File: src/rtl/spr_pkg.sv
// Shared constants and types for the special-register write path.
//   - Register-file indices of the special registers (ZR/SP/LR/PC/CPSR).
//   - Bit positions of N,Z,C,V inside the 4-bit flag vectors; in the CPSR
//     word the flags occupy the top nibble [DATA_W-1:DATA_W-4].
//   - Slot indices of the write sequencer; the enum order is also the
//     issue priority (lowest index wins).
package spr_pkg;

  localparam int ZR_ADDR   = 0;
  localparam int SP_ADDR   = 4;
  localparam int LR_ADDR   = 5;
  localparam int PC_ADDR   = 6;
  localparam int CPSR_ADDR = 7;

  // Positions within the {N,Z,C,V} mask/value vectors.
  localparam int FLAG_N = 3;
  localparam int FLAG_Z = 2;
  localparam int FLAG_C = 1;
  localparam int FLAG_V = 0;
  localparam int NUM_FLAGS = 4;

  localparam int NUM_SLOTS = 5;

  typedef enum logic [2:0] {
    SLOT_PC   = 3'd0,
    SLOT_CPSR = 3'd1,
    SLOT_LR   = 3'd2,
    SLOT_SP   = 3'd3,
    SLOT_GEN  = 3'd4
  } slot_e;

endpackage

File: src/rtl/spr_prio_sel.sv
// Fixed-priority one-hot select plus address/data mux.
//   i_vld   [NUM-1:0]             slot valid bits, index 0 = highest priority
//   i_addr  [NUM-1:0][ADDR_W-1:0] per-slot target address
//   i_data  [NUM-1:0][DATA_W-1:0] per-slot write data
//   o_sel   [NUM-1:0]             one-hot grant (all zero when nothing valid)
//   o_addr  [ADDR_W-1:0]          address of granted slot, 0 when idle
//   o_data  [DATA_W-1:0]          data of granted slot, 0 when idle
module spr_prio_sel #(
  parameter int NUM    = 5,
  parameter int ADDR_W = 3,
  parameter int DATA_W = 32
) (
  input  logic [NUM-1:0]             i_vld,
  input  logic [NUM-1:0][ADDR_W-1:0] i_addr,
  input  logic [NUM-1:0][DATA_W-1:0] i_data,
  output logic [NUM-1:0]             o_sel,
  output logic [ADDR_W-1:0]          o_addr,
  output logic [DATA_W-1:0]          o_data
);

  // Isolate the lowest set bit: v & -v.
  logic [NUM-1:0] w_sel;
  assign w_sel = i_vld & (~i_vld + NUM'(1));
  assign o_sel = w_sel;

  // AND-OR mux; the one-hot grant makes this equivalent to a priority mux
  // and yields zero when no slot is valid.
  always_comb begin
    o_addr = '0;
    o_data = '0;
    for (int i = 0; i < NUM; i++) begin
      o_addr = o_addr | (i_addr[i] & {ADDR_W{w_sel[i]}});
      o_data = o_data | (i_data[i] & {DATA_W{w_sel[i]}});
    end
  end

endmodule

File: src/rtl/spr_write_sequencer.sv
// Serialises same-cycle special-register updates onto the single write port
// of the special-register file.
//   i_clk, i_reset                 clock, synchronous active-high reset
//   o_ready                        requests accepted this cycle when high
//   i_pc_req/i_pc_data             PC update
//   i_lr_req/i_lr_data             LR update
//   i_sp_req/i_sp_data             SP update
//   i_flag_req/_mask/_val          CPSR flag update {N,Z,C,V}
//   i_cpsr_cur                     current CPSR from the register file
//   i_gen_req/_addr/_data          generic write (addr 0 = ZR, dropped)
//   o_wr_en/o_wr_addr/o_wr_data    register-file write port
//   o_pending                      slot occupancy {GEN,SP,LR,CPSR,PC}
module spr_write_sequencer
  import spr_pkg::*;
#(
  parameter int DATA_W = 32,
  parameter int ADDR_W = 3
) (
  input  logic              i_clk,
  input  logic              i_reset,
  output logic              o_ready,
  input  logic              i_pc_req,
  input  logic [DATA_W-1:0] i_pc_data,
  input  logic              i_lr_req,
  input  logic [DATA_W-1:0] i_lr_data,
  input  logic              i_sp_req,
  input  logic [DATA_W-1:0] i_sp_data,
  input  logic              i_flag_req,
  input  logic [3:0]        i_flag_mask,
  input  logic [3:0]        i_flag_val,
  input  logic [DATA_W-1:0] i_cpsr_cur,
  input  logic              i_gen_req,
  input  logic [ADDR_W-1:0] i_gen_addr,
  input  logic [DATA_W-1:0] i_gen_data,
  output logic              o_wr_en,
  output logic [ADDR_W-1:0] o_wr_addr,
  output logic [DATA_W-1:0] o_wr_data,
  output logic [4:0]        o_pending
);

  // Slot state, indexed by slot_e (index order = issue priority).
  logic [NUM_SLOTS-1:0]             r_vld;
  logic [NUM_SLOTS-1:0][DATA_W-1:0] r_data;
  logic [ADDR_W-1:0]                r_gen_addr;

  logic [NUM_SLOTS-1:0]             w_sel;
  logic [NUM_SLOTS-1:0]             w_req;
  logic [NUM_SLOTS-1:0][DATA_W-1:0] w_ld_data;
  logic [NUM_SLOTS-1:0][ADDR_W-1:0] w_slot_addr;
  logic                             w_ready;
  logic                             w_gen_hit_cpsr;
  logic [DATA_W-1:0]                w_cpsr_base;
  logic [DATA_W-1:0]                w_cpsr_new;

  // ---------------- issue ----------------
  always_comb begin
    w_slot_addr            = '0;
    w_slot_addr[SLOT_PC]   = ADDR_W'(PC_ADDR);
    w_slot_addr[SLOT_CPSR] = ADDR_W'(CPSR_ADDR);
    w_slot_addr[SLOT_LR]   = ADDR_W'(LR_ADDR);
    w_slot_addr[SLOT_SP]   = ADDR_W'(SP_ADDR);
    w_slot_addr[SLOT_GEN]  = r_gen_addr;
  end

  spr_prio_sel #(
    .NUM    (NUM_SLOTS),
    .ADDR_W (ADDR_W),
    .DATA_W (DATA_W)
  ) u_sel (
    .i_vld  (r_vld),
    .i_addr (w_slot_addr),
    .i_data (r_data),
    .o_sel  (w_sel),
    .o_addr (o_wr_addr),
    .o_data (o_wr_data)
  );

  assign o_wr_en   = |r_vld;
  assign o_pending = r_vld;

  // With at most one slot occupied, that slot is the one issuing this cycle,
  // so accepting a fresh batch can never overwrite a write still waiting.
  assign w_ready = ($countones(r_vld) <= 1);
  assign o_ready = w_ready;

  // ---------------- flag merge ----------------
  // Merge against the newest CPSR value in flight: a queued flag update
  // first, then a queued generic write to CPSR, else the file's copy.
  assign w_gen_hit_cpsr = r_vld[SLOT_GEN] && (r_gen_addr == ADDR_W'(CPSR_ADDR));

  always_comb begin
    if (r_vld[SLOT_CPSR])    w_cpsr_base = r_data[SLOT_CPSR];
    else if (w_gen_hit_cpsr) w_cpsr_base = r_data[SLOT_GEN];
    else                     w_cpsr_base = i_cpsr_cur;
  end

  always_comb begin
    w_cpsr_new = w_cpsr_base;
    for (int f = 0; f < NUM_FLAGS; f++) begin
      if (i_flag_mask[f]) w_cpsr_new[DATA_W-NUM_FLAGS+f] = i_flag_val[f];
    end
  end

  // ---------------- accept ----------------
  // A generic write to ZR is accepted (no backpressure) but never queued.
  always_comb begin
    w_req            = '0;
    w_req[SLOT_PC]   = i_pc_req;
    w_req[SLOT_CPSR] = i_flag_req;
    w_req[SLOT_LR]   = i_lr_req;
    w_req[SLOT_SP]   = i_sp_req;
    w_req[SLOT_GEN]  = i_gen_req && (i_gen_addr != ADDR_W'(ZR_ADDR));
  end

  always_comb begin
    w_ld_data            = '0;
    w_ld_data[SLOT_PC]   = i_pc_data;
    w_ld_data[SLOT_CPSR] = w_cpsr_new;
    w_ld_data[SLOT_LR]   = i_lr_data;
    w_ld_data[SLOT_SP]   = i_sp_data;
    w_ld_data[SLOT_GEN]  = i_gen_data;
  end

  // Load takes precedence over the issue-clear of the same slot.
  always_ff @(posedge i_clk) begin
    if (i_reset) begin
      r_vld      <= '0;
      r_data     <= '0;
      r_gen_addr <= '0;
    end else begin
      for (int i = 0; i < NUM_SLOTS; i++) begin
        if (w_ready && w_req[i]) begin
          r_vld[i]  <= 1'b1;
          r_data[i] <= w_ld_data[i];
        end else if (w_sel[i]) begin
          r_vld[i]  <= 1'b0;
        end
      end
      if (w_ready && w_req[SLOT_GEN]) r_gen_addr <= i_gen_addr;
    end
  end

endmodule
File: config.mk
export PLATFORM = asap7
export DESIGN_NAME = spr_write_sequencer
export DESIGN_NICKNAME = d
export VERILOG_FILES = /design/src/rtl/spr_pkg.sv /design/src/rtl/spr_prio_sel.sv /design/src/rtl/spr_write_sequencer.sv
export SDC_FILE = /design/constraint.sdc
export NUM_CORES = 1
export LEC_CHECK = 0
export BUFFER_PORTS_ARGS = -buffer_cell BUFx2_ASAP7_75t_R
export CAP_MARGIN = 40
export CELL_PAD_IN_SITES_DETAIL_PLACEMENT = 2
export CELL_PAD_IN_SITES_GLOBAL_PLACEMENT = 2
export CORE_ASPECT_RATIO = 0.5
export CORE_MARGIN = 1
export CORE_UTILIZATION = 32
export CORNER = TC
export CTS_CLUSTER_DIAMETER = 40
export DETAILED_ROUTE_END_ITERATION = 8
export PLACE_DENSITY = 0.78
export REMOVE_ABC_BUFFERS = 1
export SETUP_SLACK_MARGIN = 50.0
export SYNTH_ARGS = -nofsm -noshare
export SYNTH_HDL_FRONTEND = slang
export SYNTH_HIERARCHICAL = 1
export SYNTH_MINIMUM_KEEP_SIZE = 0
export SYNTH_SLANG_ARGS = --single-unit
File: constraint.sdc
# times in ps, capacitances in fF
create_clock -name i_clk -period 285 [get_ports i_clk]
set_input_delay 57 -clock i_clk [delete_from_list [all_inputs] [get_ports i_clk]]
set_output_delay 57 -clock i_clk [all_outputs]
set_load 2 [all_outputs]
; ---- Word-level counts from Yosys, hierarchy flattened
; Index checks and enable logic that the tools add are counted.
[op_classes]
addsub = 5
magnitude_cmp = 1
eq_ne = 5
mux = 16
n_bitwise = 17
n_reduce_logical = 19
[op_table]
columns = operator, count
row1 = $and 32x32->32, 5
row2 = $or 32x32->32, 4
row3 = $mux 32, 2
row4 = $mux 1, 14
row5 = $or 3x3->3, 4
row6 = $reduce_and 2->1, 5
row7 = $reduce_bool 2->1, 5
row8 = $ne 2x2->1 const B, 4
row9 = $logic_and 1x1->1, 7
row10 = $add 5x1->5 const B, 1
row11 = $and 5x5->5, 1
row12 = $not 5->5, 1
row13 = $reduce_or 5->1, 1
row14 = $add 1x1->2, 2
row15 = $add 3x1->4, 1
row16 = $le 4x1->1 const B, 1
row17 = $add 2x2->3, 1
row18 = $and 3x3->3, 1
row19 = $eq 3x3->1 const B, 1
row20 = $reduce_bool 3->1, 1
row21 = $not 1->1, 1
[totals]
register_bits = 168
inputBits = 178
output_inout_bits = 42
elab_cells = 78

; ---- Longest topological paths before layout
; Gate-level depths: netlist of the first run.
[logic_depth]
word_depth = 8
ltp_mapped = 8
mapped_depth_nobuf = 5

; ---- Hierarchy
; Netlist of the first run, hierarchy kept.
[modules_own_cells]
columns = mod, n_inst, cells_per_inst, area_per_inst_um2, seq_area_each_um2
row1 = spr_write_sequencer, 1, 873, 112.689, 48.989
row2 = spr_prio_sel, 1, 209, 21.826, 0.000

; ---- Worst setup path after synthesis of the first run
; No wires, ideal clock.
[synth_path]
path_kind = register -> output
start = reg r_vld[1], in the netlist o_pending[1]
end = out o_wr_data[22]
arrival_time_ps = 249.1
required_time_ps = 228.0
path_slack_ps = -21.1
stages_incl_launch_ff = 8
path_buffers = 3
path_cell_list = DFFHQNx1 BUFx6f INVx1 BUFx6f INVx2 BUFx2 AO21x1 AO222x2
[synth_between]
elab_chain_len = 8
word_cells_on_any_way = 11
cone_classes = add/sub (1) / bitwise (10)
[synth_rtl]
columns = element, line_no
row1 = "start, declared", spr_write_sequencer.sv:42  ; logic [NUM_SLOTS-1:0] r_vld;
row2 = "start signal, assigned", spr_write_sequencer.sv:127  ; r_vld <= '0;
row3 = "start signal, assigned by index", spr_write_sequencer.sv:133  ; r_vld[i] <= 1'b1;
row4 = "start signal, assigned by index", spr_write_sequencer.sv:136  ; r_vld[i] <= 1'b0;
row5 = $not 5->5, spr_prio_sel.sv:23  ; assign w_sel = i_vld & (~i_vld + NUM'(1));
row6 = $add 5x1->5, spr_prio_sel.sv:23
row7 = $and 5x5->5 *, spr_prio_sel.sv:23
row8 = $and 32x32->32, spr_prio_sel.sv:33  ; o_data = o_data | (i_data[i] & {DATA_W{w_sel[i]}});
row9 = $or 32x32->32 (3 in series), spr_prio_sel.sv:33
row10 = $or 32x32->32 *, spr_prio_sel.sv:33
row11 = "end, declared", spr_write_sequencer.sv:37  ; output logic [DATA_W-1:0] o_wr_data,
; Every way passes the cells marked *; elsewhere a longest branch is shown, timed or not.

; ---- Worst setup path after layout of the first run
[layout_path]
start = reg r_vld[0], in the netlist o_pending[0]
end = out o_wr_data[30]
; The elaborated chain is that of the path after synthesis.

==> run_summary.xml, run 1 <==
<?xml version="1.0" encoding="UTF-8"?>
<metrics>
  <group name="cells_and_area">
    <metric name="drive_gt1_share" unit="%">51.3</metric>
    <metric name="synthToLayoutAreaGrowth" unit="%">36.5</metric>
    <metric name="final_cell_mix" unit="">BUFx2_ASAP7_75t_R (181), INVx1_ASAP7_75t_R (173), DFFHQNx1_ASAP7_75t_R (167)</metric>
    <metric name="final_util" unit="%">44.3</metric>
    <metric name="antenna_cells_inserted" unit="">0</metric>
    <metric name="final_nets" unit="">1561</metric>
    <metric name="num-fill-cells" unit="">2425</metric>
    <metric name="leading_cell_type_in_the_layout_fill_and_taps_excluded" unit="">BUFx2_ASAP7_75t_R</metric>
  </group>
  <group name="grt">
    <metric name="grt_overflow" unit="">0</metric>
    <metric name="via_count_of_the_first_global_routing_pass" unit="">12600</metric>
    <metric name="grt_first_pass_wirelength" unit="mm">8.01</metric>
    <metric name="track_usage" unit="%">13.3</metric>
    <metric name="grt_start_max_net_pins" unit="">68</metric>
  </group>
  <group name="floorplan">
    <metric name="die_y" unit="microns">16.5</metric>
    <metric name="io_pins" unit="">220</metric>
    <metric name="floorplan.rows" unit="">53</metric>
    <metric name="core" unit="sq um">414</metric>
    <metric name="initial_core_util" unit="%">32.5</metric>
    <metric name="die_area" unit="sq um">511</metric>
    <metric name="die_width" unit="microns">31.0</metric>
  </group>
  <group name="drt">
    <metric name="wl_m4" unit="microns">695</metric>
    <metric name="postRouteAntennaNets" unit="">0</metric>
    <metric name="wl_m2" unit="mm">2.09</metric>
    <metric name="vias_per_cell" unit="">8.96</metric>
    <metric name="drt-wirelength-per-cell" unit="microns">4.02</metric>
    <metric name="vias" unit="">13700</metric>
    <metric name="remaining_drc_errors" unit="">0</metric>
    <metric name="dr.first_iter.drc_count" unit="">389</metric>
    <metric name="detail_route.wirelength" unit="mm">6.15</metric>
    <metric name="detailedRoute.firstPassIterationCount" unit="">4</metric>
    <metric name="wl_m3" unit="mm">2.97</metric>
  </group>
  <group name="critical_path">
    <metric name="reg2reg_to" unit="">r_data[25]</metric>
    <metric name="critical_path.startpoint" unit="">o_pending[0]</metric>
    <metric name="critical_setup_path_class" unit="">register to primary output</metric>
    <metric name="r2r.worst_path.cells" unit="">10</metric>
    <metric name="critical_path_sink" unit="">o_wr_data[30]</metric>
    <metric name="endpoint_class_of_the_critical_path" unit="">primary output</metric>
    <metric name="critical_path_required" unit="ps">228</metric>
    <metric name="reg_to_reg_startpoint" unit="">o_pending[1]</metric>
    <metric name="setup.reg_to_reg.worst_slack" unit="ps">-68</metric>
    <metric name="arrival_time_reported_for_the_critical_path_endpoint" unit="ps">330</metric>
    <metric name="setup.worst_path.start_class" unit="">register</metric>
    <metric name="cp_max_fo" unit="">16</metric>
  </group>
  <group name="timing">
    <metric name="timing_worst_slew_pin_value" unit="ps">188</metric>
    <metric name="drv_slew" unit="">0</metric>
    <metric name="setup-tns-final" unit="ps">-13146</metric>
    <metric name="timing.clock.skew" unit="ps">12.0</metric>
    <metric name="grt_setup_unrepaired" unit="">true</metric>
    <metric name="fin_crit_sh" unit="%">136</metric>
    <metric name="report.final.setup_viol" unit="">207</metric>
    <metric name="final_worst_setup_slack" unit="ps">-102</metric>
    <metric name="slew_headroom" unit="%">41.2</metric>
    <metric name="finalCriticalPeriod" unit="ps">387</metric>
    <metric name="timing.fmax" unit="MHz">2590</metric>
    <metric name="report.final.hold_viol_count" unit="">0</metric>
  </group>
  <group name="power_and_ir_drop">
    <metric name="total_power" unit="uW">3360</metric>
    <metric name="power_leakage" unit="uW">0.189</metric>
    <metric name="cellPowerDensity" unit="nW/um^2">18300</metric>
    <metric name="power.ir.vdd_worst" unit="mV">7.33</metric>
  </group>
  <group name="outcome">
    <metric name="violations_in_the_final_reports" unit="">negative setup slack</metric>
    <metric name="result_of_the_run" unit="">finished with violations</metric>
  </group>
  <group name="cts">
    <metric name="cts.root.buffer_cell" unit="">BUFx8_ASAP7_75t_R</metric>
    <metric name="cts.reportedPaths.clkPinSlew" unit="ps">14</metric>
    <metric name="clock_sink_count" unit="">168</metric>
    <metric name="clkLatencyLatePin" unit="ps">87</metric>
    <metric name="cts-buffers-inserted" unit="">17</metric>
    <metric name="max_clock_buf_depth" unit="">2</metric>
    <metric name="cts_tree" unit="">done</metric>
    <metric name="cts_htree_levels" unit="">4</metric>
  </group>
  <group name="place">
    <metric name="detailedPlacementHpwl" unit="mm">3.32</metric>
    <metric name="portBuffers" unit="">219</metric>
    <metric name="globalplace.congestion" unit="">0.576</metric>
  </group>
  <group name="synthesis">
    <metric name="yosysUniqueCellTypes" unit="">33</metric>
    <metric name="postSynthRegisterBits" unit="">168</metric>
    <metric name="postSynthAreaPerCell" unit="sq um">0.124</metric>
    <metric name="synth_cells" unit="">1082</metric>
    <metric name="netlist_area" unit="sq um">135</metric>
    <metric name="yosys_warnings" unit="">33</metric>
    <metric name="synth.yosys.seq_area_share" unit="%">36.4</metric>
  </group>
  <group name="run">
    <metric name="cap_violations" unit="">0</metric>
  </group>
  <group name="min_path">
    <metric name="min_path_type" unit="">input pin to register</metric>
    <metric name="timing.hold.worst.start" unit="">i_gen_addr[2]</metric>
  </group>
</metrics>
power by group:
| part | total, uW | internal (uW) | switching, uW | leakage, uW |
|---|---|---|---|---|
| Clock | 890 | 560 | 329 | 0.0122 |
| Combinational | 1510 | 829 | 684 | 0.139 |
| Sequential | 957 | 900 | 56.9 | 0.0380 |
| Total | 3360 | 2290 | 1070 | 0.189 |
cells in the mapped netlist:
cell type | n | share of area, %
AND4x2_ASAP7_75t_R | 1 | 0.087
OAI21x1_ASAP7_75t_R | 1 | 0.087
BUFx3_ASAP7_75t_R | 19 | 1.2
AND3x1_ASAP7_75t_R | 13 | 0.85
AO221x1_ASAP7_75t_R | 4 | 0.43
DFFHQNx1_ASAP7_75t_R | 168 | 36
TIELOx1_ASAP7_75t_R | 1 | 0.033
INVx1_ASAP7_75t_R | 178 | 5.8
OR3x1_ASAP7_75t_R | 7 | 0.46
NOR2x1_ASAP7_75t_R | 13 | 0.85
AND2x4_ASAP7_75t_R | 1 | 0.11
AOI21x1_ASAP7_75t_R | 1 | 0.087
BUFx6f_ASAP7_75t_R | 20 | 2.2
NOR3x2_ASAP7_75t_R | 1 | 0.22
OA21x2_ASAP7_75t_R | 6 | 0.46
OR2x2_ASAP7_75t_R | 64 | 4.2
MAJx2_ASAP7_75t_R | 1 | 0.098
AO222x2_ASAP7_75t_R | 35 | 4.6
OA211x2_ASAP7_75t_R | 128 | 11
AND2x2_ASAP7_75t_R | 38 | 2.5
BUFx4f_ASAP7_75t_R | 3 | 0.26
TIEHIx1_ASAP7_75t_R | 1 | 0.033
AND4x1_ASAP7_75t_R | 5 | 0.38
AOI211x1_ASAP7_75t_R | 28 | 3.6
BUFx12f_ASAP7_75t_R | 2 | 0.39
INVx2_ASAP7_75t_R | 2 | 0.087
AO21x1_ASAP7_75t_R | 71 | 4.6
BUFx2_ASAP7_75t_R | 75 | 4.1
NAND2x1_ASAP7_75t_R | 30 | 2.0
AO32x1_ASAP7_75t_R | 7 | 0.61
AND5x1_ASAP7_75t_R | 28 | 2.4
NOR2x2_ASAP7_75t_R | 1 | 0.11
OR4x1_ASAP7_75t_R | 129 | 9.8
critical path: stages, from the launching register on:
cell and delay, ps:
DFFHQNx1_ASAP7_75t_R 56, INVx1_ASAP7_75t_R 15, BUFx6f_ASAP7_75t_R 24, BUFx6f_ASAP7_75t_R 25, AO21x1_ASAP7_75t_R 29, AO21x1_ASAP7_75t_R 25, AO222x2_ASAP7_75t_R 41, BUFx2_ASAP7_75t_R 24
logic make-up (layout without fill, tap and decap cells):
logic type | after synthesis | after routing | share of synthesized area [%]
buffers and inverters | 299 | 601 | 14.0
adder cells (fa/ha/maj) | 1 | 1 | 0.0976
AO/OA/AOI/OAI | 281 | 281 | 25.6
AND/OR/NAND/NOR | 331 | 333 | 23.8
other | 2 | 12 | 0.0650
flip-flops | 168 | 168 | 36.4
registers in the layout, indices dropped and copies added, names as in the netlist:
signal	count
o_pending	5
r_gen_addr	3
r_data	160
stage by stage:
stage	cell area [sq um]	hold WS (ps)	instances	worst slack [ps]
3_5_place_dp	154	58.2	1403	-22.3
2_1_floorplan	124	52.7	973	-429
6_report	184	13.2	1529	-102
5_1_grt	184	9.07	1529	-111
4_1_cts	180	14.3	1514	-90.8
3_3_place_gp	154	58.4	1403	-15.5
area by class of cell:
type	instances	area (sq um)	area share [%]
Timing Repair Buffer	389	46.5	25.3
Clock inverter	6	0.510	0.278
Multi-Input combinational cell	615	67.7	36.9
Inverter	180	8.03	4.37
Tap cell	133	3.88	2.11
Sequential cell	168	49.0	26.7
Clock buffer	26	7.41	4.03
Tie cell	12	0.525	0.286
timing repair:
| action | CTS | global route |
|---|---|---|
| resized for setup | 247 | 56 |
| hold buffers | 0 | 0 |
| setup buffers | 37 | 9 |
| pin swaps | 100 | 196 |
| endpoints found under the setup margin | 210 | 210 |
| cloned | 42 | 6 |
how the worst min path moves through the flow:
stage	slack, ps	depth (start not counted)	end
5_1_grt	9	3	r_gen_addr[2]
6_report	13	3	r_gen_addr[2]
3_3_place_gp	58	1	r_data[48]
3_5_place_dp	58	1	r_data[57]
2_1_floorplan	53	1	r_data[32]
4_1_cts	14	3	r_gen_addr[0]
metal layers:
| layer | GRT usage [%] | part of all wire [%] | vias to the layer above |
|---|---|---|---|
| M7 | 0 | 0 | - |
| M6 | 0 | 0 | 0 |
| M5 | 4.80 | 6.4 | 0 |
| M4 | 3.89 | 11 | 305 |
| M3 | 27.8 | 48 | 1252 |
| M2 | 28.2 | 34 | 7653 |
| M1 | - | - | 4487 |
No activity file was read; power rests on OpenSTA's default activity.
==> inputs of run 2 (changes only) <==
- CORE_ASPECT_RATIO: 0.5 -> default
- PLACE_DENSITY: 0.78 -> 0.81
==> run_summary.xml, run 2 (same netlist as run 1, synthesis figures left out) <==
<?xml version="1.0" encoding="UTF-8"?>
<metrics>
  <group name="outcome">
    <metric name="result_of_the_run" unit="">finished with violations</metric>
    <metric name="violations_in_the_final_reports" unit="">negative setup slack</metric>
  </group>
  <group name="grt">
    <metric name="grt_overflow" unit="">0</metric>
    <metric name="track_usage" unit="%">12.4</metric>
    <metric name="grt_first_pass_wirelength" unit="mm">7.48</metric>
    <metric name="grt_start_max_net_pins" unit="">50</metric>
    <metric name="via_count_of_the_first_global_routing_pass" unit="">11700</metric>
  </group>
  <group name="power_and_ir_drop">
    <metric name="power.ir.vdd_worst" unit="mV">4.89</metric>
    <metric name="total_power" unit="uW">2870</metric>
    <metric name="cellPowerDensity" unit="nW/um^2">16200</metric>
    <metric name="power_leakage" unit="uW">0.167</metric>
  </group>
  <group name="critical_path">
    <metric name="arrival_time_reported_for_the_critical_path_endpoint" unit="ps">346</metric>
    <metric name="setup.worst_path.start_class" unit="">register</metric>
    <metric name="critical_setup_path_class" unit="">register to primary output</metric>
    <metric name="critical_path_required" unit="ps">228</metric>
    <metric name="cp_max_fo" unit="">36</metric>
    <metric name="endpoint_class_of_the_critical_path" unit="">primary output</metric>
  </group>
  <group name="cts">
    <metric name="cts.root.buffer_cell" unit="">BUFx4_ASAP7_75t_R</metric>
    <metric name="cts.reportedPaths.clkPinSlew" unit="ps">17</metric>
    <metric name="cts_htree_levels" unit="">4</metric>
    <metric name="clkLatencyLatePin" unit="ps">88</metric>
    <metric name="max_clock_buf_depth" unit="">2</metric>
    <metric name="cts_tree" unit="">done</metric>
    <metric name="clock_sink_count" unit="">168</metric>
    <metric name="cts-buffers-inserted" unit="">17</metric>
  </group>
  <group name="floorplan">
    <metric name="die_width" unit="microns">22.5</metric>
    <metric name="io_pins" unit="">220</metric>
    <metric name="die_area" unit="sq um">506</metric>
    <metric name="die_y" unit="microns">22.5</metric>
    <metric name="core" unit="sq um">414</metric>
    <metric name="floorplan.rows" unit="">75</metric>
    <metric name="initial_core_util" unit="%">32.5</metric>
  </group>
  <group name="drt">
    <metric name="remaining_drc_errors" unit="">0</metric>
    <metric name="postRouteAntennaNets" unit="">0</metric>
    <metric name="wl_m2" unit="mm">2.15</metric>
    <metric name="vias" unit="">12400</metric>
    <metric name="wl_m3" unit="mm">2.59</metric>
    <metric name="dr.first_iter.drc_count" unit="">230</metric>
    <metric name="drt-wirelength-per-cell" unit="microns">3.53</metric>
    <metric name="detail_route.wirelength" unit="mm">5.32</metric>
    <metric name="wl_m4" unit="microns">412</metric>
    <metric name="vias_per_cell" unit="">8.24</metric>
    <metric name="detailedRoute.firstPassIterationCount" unit="">4</metric>
    <metric name="top_layer" unit="">M7</metric>
  </group>
  <group name="cells_and_area">
    <metric name="final_cell_mix" unit="">BUFx2_ASAP7_75t_R (201), INVx1_ASAP7_75t_R (172), DFFHQNx1_ASAP7_75t_R (167)</metric>
    <metric name="num-fill-cells" unit="">2509</metric>
    <metric name="regMostFlops" unit="">r_data</metric>
    <metric name="leading_cell_type_in_the_layout_fill_and_taps_excluded" unit="">BUFx2_ASAP7_75t_R</metric>
    <metric name="drive_gt1_share" unit="%">51.9</metric>
    <metric name="finish.cell_count_without_fillers" unit="">1506</metric>
    <metric name="final_nets" unit="">1522</metric>
    <metric name="synthToLayoutAreaGrowth" unit="%">31.5</metric>
    <metric name="flip_flop_count_of_the_largest_register_all_copies_and_words_added" unit="">160</metric>
    <metric name="multi_input_comb_area" unit="sq um">72.4</metric>
    <metric name="antenna_cells_inserted" unit="">0</metric>
    <metric name="final_util" unit="%">42.7</metric>
    <metric name="layout.area.seq" unit="sq um">49.0</metric>
  </group>
  <group name="timing">
    <metric name="finalCriticalPeriod" unit="ps">403</metric>
    <metric name="report.final.hold_viol_count" unit="">0</metric>
    <metric name="grt_setup_unrepaired" unit="">true</metric>
    <metric name="final_worst_setup_slack" unit="ps">-118</metric>
    <metric name="hold-worst-slack" unit="ps">7.71</metric>
    <metric name="timing.fmax" unit="MHz">2480</metric>
    <metric name="drv_slew" unit="">0</metric>
    <metric name="fin_crit_sh" unit="%">142</metric>
    <metric name="report.final.setup_viol" unit="">207</metric>
    <metric name="timing.clock.skew" unit="ps">5.34</metric>
    <metric name="timing_worst_slew_pin_value" unit="ps">145</metric>
    <metric name="slew_headroom" unit="%">54.8</metric>
  </group>
  <group name="place">
    <metric name="detailedPlacementHpwl" unit="mm">3.22</metric>
    <metric name="pre_cts_ws" unit="ps">-23.0</metric>
    <metric name="portBuffers" unit="">219</metric>
    <metric name="placed_cells" unit="">1411</metric>
    <metric name="globalplace.congestion" unit="">0.543</metric>
  </group>
  <group name="min_path">
    <metric name="min_path_type" unit="">input pin to register</metric>
  </group>
  <group name="run">
    <metric name="cap_violations" unit="">0</metric>
  </group>
</metrics>
[run 2: final timing paths]
path,from,end,slack [ps],cells past startpoint
max,o_pending[0],o_wr_data[5],-118,6
min,i_gen_addr[0],r_gen_addr[0],8,3
max reg2reg,o_pending[1],r_data[159],-64,11
min reg2reg,r_data[45],r_data[45],58,1
[run 2: final cells by class]
class | instances | area share (%)
Clock inverter | 4 | 0.165
Timing Repair Buffer | 351 | 20.9
Tie cell | 12 | 0.297
Multi-Input combinational cell | 614 | 40.9
Tap cell | 150 | 2.47
Inverter | 180 | 4.54
Sequential cell | 168 | 27.7
Clock buffer | 27 | 2.98
[run 2: repair_timing]
action | CTS | global route
resized for setup | 159 | 41
gates cloned | 31 | 2
hold buffers | 1 | 1
pin swaps | 139 | 191
setup buffers | 24 | 5
endpoints found under the setup margin | 210 | 210
hold endpoints to repair | 1 | 1
[run 2: per-stage QoR]
stage | setup TNS, ps | area, sq um
5_1_grt | -14175 | 177
2_1_floorplan | -67223 | 124
3_3_place_gp | -660 | 153
4_1_cts | -12026 | 173
6_report | -12656 | 177
3_5_place_dp | -939 | 153
[run 2: critical path, cell delays in order, from the launching register on]
cell and delay, ps:
DFFHQNx1_ASAP7_75t_R 58, INVx2_ASAP7_75t_R 14, BUFx6f_ASAP7_75t_R 21, NOR3x2_ASAP7_75t_R 16, AND2x6_ASAP7_75t_R 36, AO222x2_ASAP7_75t_R 58, BUFx2_ASAP7_75t_R 24
[run 2: report_power, final]
part	leakage, uW	switching [uW]	internal (uW)	total, uW
Sequential	0.0380	49.8	897	946
Combinational	0.121	600	662	1260
Clock	0.00810	279	385	664
[run 2: metal layers]
| metal | up-vias | global-route usage, % |
|---|---|---|
| M7 | - | 0.111 |
| M6 | 2 | 0.0983 |
| M5 | 2 | 2.99 |
| M4 | 144 | 3.65 |
| M3 | 749 | 25.5 |
| M2 | 7108 | 28.0 |
| M1 | 4407 | - |
==> inputs of run 3 (changes only) <==
- ABC_CLOCK_PERIOD_IN_PS: default -> 285
- GPL_TIMING_DRIVEN: default -> 0
- SYNTH_HIERARCHICAL: 1 -> default
- SYNTH_MINIMUM_KEEP_SIZE: 0 -> default
==> run_summary.xml, run 3 <==
<?xml version="1.0" encoding="UTF-8"?>
<metrics>
  <group name="outcome">
    <metric name="result_of_the_run" unit="">finished with violations</metric>
    <metric name="violations_in_the_final_reports" unit="">negative setup slack</metric>
  </group>
  <group name="floorplan">
    <metric name="die_width" unit="microns">21.7</metric>
    <metric name="die_y" unit="microns">21.7</metric>
    <metric name="initial_core_util" unit="%">32.5</metric>
    <metric name="die_area" unit="sq um">471</metric>
    <metric name="core" unit="sq um">382</metric>
    <metric name="floorplan.rows" unit="">72</metric>
    <metric name="io_pins" unit="">220</metric>
  </group>
  <group name="place">
    <metric name="globalplace.congestion" unit="">0.527</metric>
    <metric name="detailedPlacementHpwl" unit="mm">2.66</metric>
    <metric name="pre_cts_ws" unit="ps">-263</metric>
    <metric name="portBuffers" unit="">219</metric>
  </group>
  <group name="critical_path">
    <metric name="cp_delay_by_family_top" unit="">buffers and inverters</metric>
    <metric name="critical-path-max-stage-delay" unit="ps">75</metric>
    <metric name="endpoint_class_of_the_critical_path" unit="">primary output</metric>
    <metric name="setup.worst_path.start_class" unit="">register</metric>
    <metric name="critical_setup_path_class" unit="">register to primary output</metric>
    <metric name="critical_path_sink" unit="">o_wr_data[31]</metric>
    <metric name="reg_to_reg_startpoint" unit="">o_pending[2]</metric>
    <metric name="sequence_of_cells_on_the_critical_path" unit="">BUFx6f &gt; BUFx12f &gt; BUFx16f &gt; OR2x2 &gt; OA211x2 &gt; AOI21x1 &gt; AO221x1 &gt; BUFx3</metric>
    <metric name="reg2reg_to" unit="">r_data[9]</metric>
    <metric name="cp_slowest_cell" unit="">DFFHQNx3_ASAP7_75t_R</metric>
    <metric name="setup.reg_to_reg.worst_slack" unit="ps">-127</metric>
    <metric name="r2r.worst_path.cells" unit="">13</metric>
    <metric name="critical_path.startpoint" unit="">o_pending[1]</metric>
    <metric name="arrival_time_reported_for_the_critical_path_endpoint" unit="ps">361</metric>
    <metric name="critical_path_required" unit="ps">228</metric>
    <metric name="timing.critical_path.buf_inv" unit="">4</metric>
    <metric name="critical_path_depth" unit="">8</metric>
    <metric name="cp_max_fo" unit="">7</metric>
  </group>
  <group name="synthesis">
    <metric name="synth.yosys.seq_area_share" unit="%">39.4</metric>
    <metric name="synth-compound-area-share" unit="%">34.0</metric>
    <metric name="postSynthRegisterBits" unit="">168</metric>
    <metric name="post-synth-top-count-cell" unit="">OA211x2_ASAP7_75t_R</metric>
    <metric name="netlist_area" unit="sq um">124</metric>
    <metric name="async_flop_share" unit="%">0</metric>
    <metric name="post-synth-top-area-cell" unit="">DFFHQNx1_ASAP7_75t_R</metric>
    <metric name="synth_comb_area_leader" unit="">compound AO/OA/AOI/OAI gates</metric>
    <metric name="yosys_warnings" unit="">1</metric>
    <metric name="post_synth_and_or_nand_nor_area_fraction" unit="%">15.1</metric>
    <metric name="synthTopCellsByCount" unit="">OA211x2_ASAP7_75t_R (171), DFFHQNx1_ASAP7_75t_R (168), INVx1_ASAP7_75t_R (146), AO21x1_ASAP7_75t_R (104), BUFx2_ASAP7_75t_R (76)</metric>
    <metric name="postSynthAreaPerCell" unit="sq um">0.127</metric>
    <metric name="ys_dominant_reg_cell" unit="">DFFHQNx1_ASAP7_75t_R</metric>
    <metric name="yosysUniqueCellTypes" unit="">30</metric>
    <metric name="synth_cells" unit="">981</metric>
    <metric name="netlist_top_cells_area" unit="">DFFHQNx1_ASAP7_75t_R (39%), OA211x2_ASAP7_75t_R (16%), AO21x1_ASAP7_75t_R (7.3%)</metric>
    <metric name="post-synth-top-area-fraction" unit="%">39.4</metric>
    <metric name="synthXorXnorAreaFrac" unit="%">0</metric>
    <metric name="post_synth_fa_ha_maj_area_fraction" unit="%">0.106</metric>
  </group>
  <group name="cells_and_area">
    <metric name="final_util" unit="%">46.1</metric>
    <metric name="drive_gt1_share" unit="%">53.8</metric>
    <metric name="antenna_cells_inserted" unit="">0</metric>
    <metric name="final_nets" unit="">1544</metric>
    <metric name="final_cell_mix" unit="">BUFx2_ASAP7_75t_R (279), OA211x2_ASAP7_75t_R (171), DFFHQNx1_ASAP7_75t_R (164)</metric>
    <metric name="flip_flop_count_of_the_largest_register_all_copies_and_words_added" unit="">160</metric>
    <metric name="num-fill-cells" unit="">2387</metric>
    <metric name="synthToLayoutAreaGrowth" unit="%">41.6</metric>
    <metric name="regMostFlops" unit="">r_data</metric>
    <metric name="layout.area.seq" unit="sq um">49.1</metric>
    <metric name="multi_input_comb_area" unit="sq um">62.9</metric>
    <metric name="leading_cell_type_in_the_layout_fill_and_taps_excluded" unit="">BUFx2_ASAP7_75t_R</metric>
  </group>
  <group name="drt">
    <metric name="vias_per_cell" unit="">8.08</metric>
    <metric name="wl_m3" unit="mm">2.62</metric>
    <metric name="postRouteAntennaNets" unit="">0</metric>
    <metric name="vias" unit="">12300</metric>
    <metric name="drt-wirelength-per-cell" unit="microns">3.53</metric>
    <metric name="remaining_drc_errors" unit="">0</metric>
    <metric name="dr.first_iter.drc_count" unit="">222</metric>
    <metric name="wl_m2" unit="mm">2.05</metric>
    <metric name="wl_m4" unit="microns">535</metric>
    <metric name="detail_route.wirelength" unit="mm">5.38</metric>
    <metric name="detailedRoute.firstPassIterationCount" unit="">4</metric>
  </group>
  <group name="power_and_ir_drop">
    <metric name="power.internal" unit="uW">1870</metric>
    <metric name="cellPowerDensity" unit="nW/um^2">15500</metric>
    <metric name="seqPwrFrac" unit="%">33.7</metric>
    <metric name="p_switching" unit="uW">856</metric>
    <metric name="combinational_fraction_of_design_power" unit="%">43.1</metric>
    <metric name="clockPowerShare" unit="%">23.2</metric>
    <metric name="power.ir.vdd_worst" unit="mV">4.83</metric>
    <metric name="power_leakage" unit="uW">0.172</metric>
    <metric name="netSwitchingFraction" unit="%">31.4</metric>
  </group>
  <group name="cts">
    <metric name="cts_tree" unit="">done</metric>
    <metric name="max_clock_buf_depth" unit="">2</metric>
    <metric name="clock_sink_count" unit="">168</metric>
    <metric name="cts.reportedPaths.clkPinSlew" unit="ps">17</metric>
    <metric name="cts_htree_levels" unit="">4</metric>
    <metric name="clkLatencyLatePin" unit="ps">89</metric>
    <metric name="cts.root.buffer_cell" unit="">BUFx4_ASAP7_75t_R</metric>
    <metric name="cts-buffers-inserted" unit="">17</metric>
  </group>
  <group name="grt">
    <metric name="grt_start_max_net_pins" unit="">63</metric>
    <metric name="track_usage" unit="%">12.4</metric>
    <metric name="grt_overflow" unit="">0</metric>
    <metric name="via_count_of_the_first_global_routing_pass" unit="">11300</metric>
    <metric name="grt_first_pass_wirelength" unit="mm">7.03</metric>
  </group>
  <group name="timing">
    <metric name="fin_crit_sh" unit="%">147</metric>
    <metric name="timing_worst_slew_pin_value" unit="ps">219</metric>
    <metric name="grt_setup_unrepaired" unit="">true</metric>
    <metric name="timing.fmax" unit="MHz">2390</metric>
    <metric name="report.final.hold_viol_count" unit="">0</metric>
    <metric name="drv_slew" unit="">0</metric>
    <metric name="report.final.setup_viol" unit="">206</metric>
    <metric name="timing.clock.skew" unit="ps">5.68</metric>
    <metric name="hold-worst-slack" unit="ps">12.0</metric>
    <metric name="finalCriticalPeriod" unit="ps">418</metric>
    <metric name="slew_headroom" unit="%">31.7</metric>
    <metric name="final_worst_setup_slack" unit="ps">-133</metric>
  </group>
  <group name="run">
    <metric name="cap_violations" unit="">0</metric>
  </group>
  <group name="min_path">
    <metric name="min_path_type" unit="">input pin to register</metric>
  </group>
</metrics>
[run 3: what timing repair did]
action                                 in CTS  in global routing
pin swaps                                  39                 28
setup endpoints to repair                 210                210
hold buffers                               96                  0
gates cloned                               22                 15
endpoints found under the hold margin      96                  0
setup buffers                              46                 42
resized for setup                         154                 81
[run 3: cells by family (layout without fill, tap and decap cells)]
group	after synthesis	in the layout
compound gates	359	363
fa+ha+maj	1	1
flops	168	168
simple gates	211	216
buf+inv	242	630
[run 3: worst min-delay path, cell delays in order]
cell and delay (ps):
BUFx2_ASAP7_75t_R 16, AND3x1_ASAP7_75t_R 17, OA21x2_ASAP7_75t_R 23
[run 3: worst min-delay path by stage]
| stage | startpoint | end | slack (ps) | cells past startpoint |
|---|---|---|---|---|
| after global placement | r_data[57] | r_data[57] | 57 | 1 |
| after global routing | i_gen_req | r_gen_addr[2] | 5 | 3 |
| after floorplan | i_reset | o_pending[2] | 52 | 1 |
| after CTS | i_gen_addr[2] | r_gen_addr[2] | 3 | 3 |
| after detailed placement | r_data[59] | r_data[59] | 58 | 1 |
| final | i_gen_req | r_gen_addr[2] | 12 | 3 |
[run 3: area by class of cell]
type                    instances  area share, %
clock buffers                  27           2.77
clock inverters                 4          0.182
repair inverters                3          0.149
flip-flops and latches        168           27.9
multi-input cells             580           35.7
repair buffers                449           26.9
well taps                     144           2.39
inverters                     147           3.98
[run 3: per-layer routing]
metal	vias up	track usage, %	share of wire (%)
M1	4263	-	-
M2	6973	27.8	38
M3	906	25.3	49
M4	159	3.67	10
M5	0	3.27	3.1
M6	0	0	0
M7	-	0	0
[run 3: stage by stage]
step           setup TNS (ps)  instances  power, uW  instance area, sq um
6_report               -19082       1522       2720                   176
5_1_grt                -20392       1522       2790                   176
4_1_cts                -15332       1465       2560                   167
3_5_place_dp           -39651       1270       1700                   142
3_3_place_gp          -146718       1249       1670                   137
2_1_floorplan          -84171        886       1450                   117
[run 3: power groups by stage]
stage | Combinational [uW] | Clock [uW] | Sequential (uW)
floorplan | 505 | 0 | 946
global placement | 713 | 0 | 957
detailed placement | 749 | 0 | 951
CTS | 1010 | 631 | 916
global route | 1210 | 653 | 922
finish | 1170 | 631 | 918
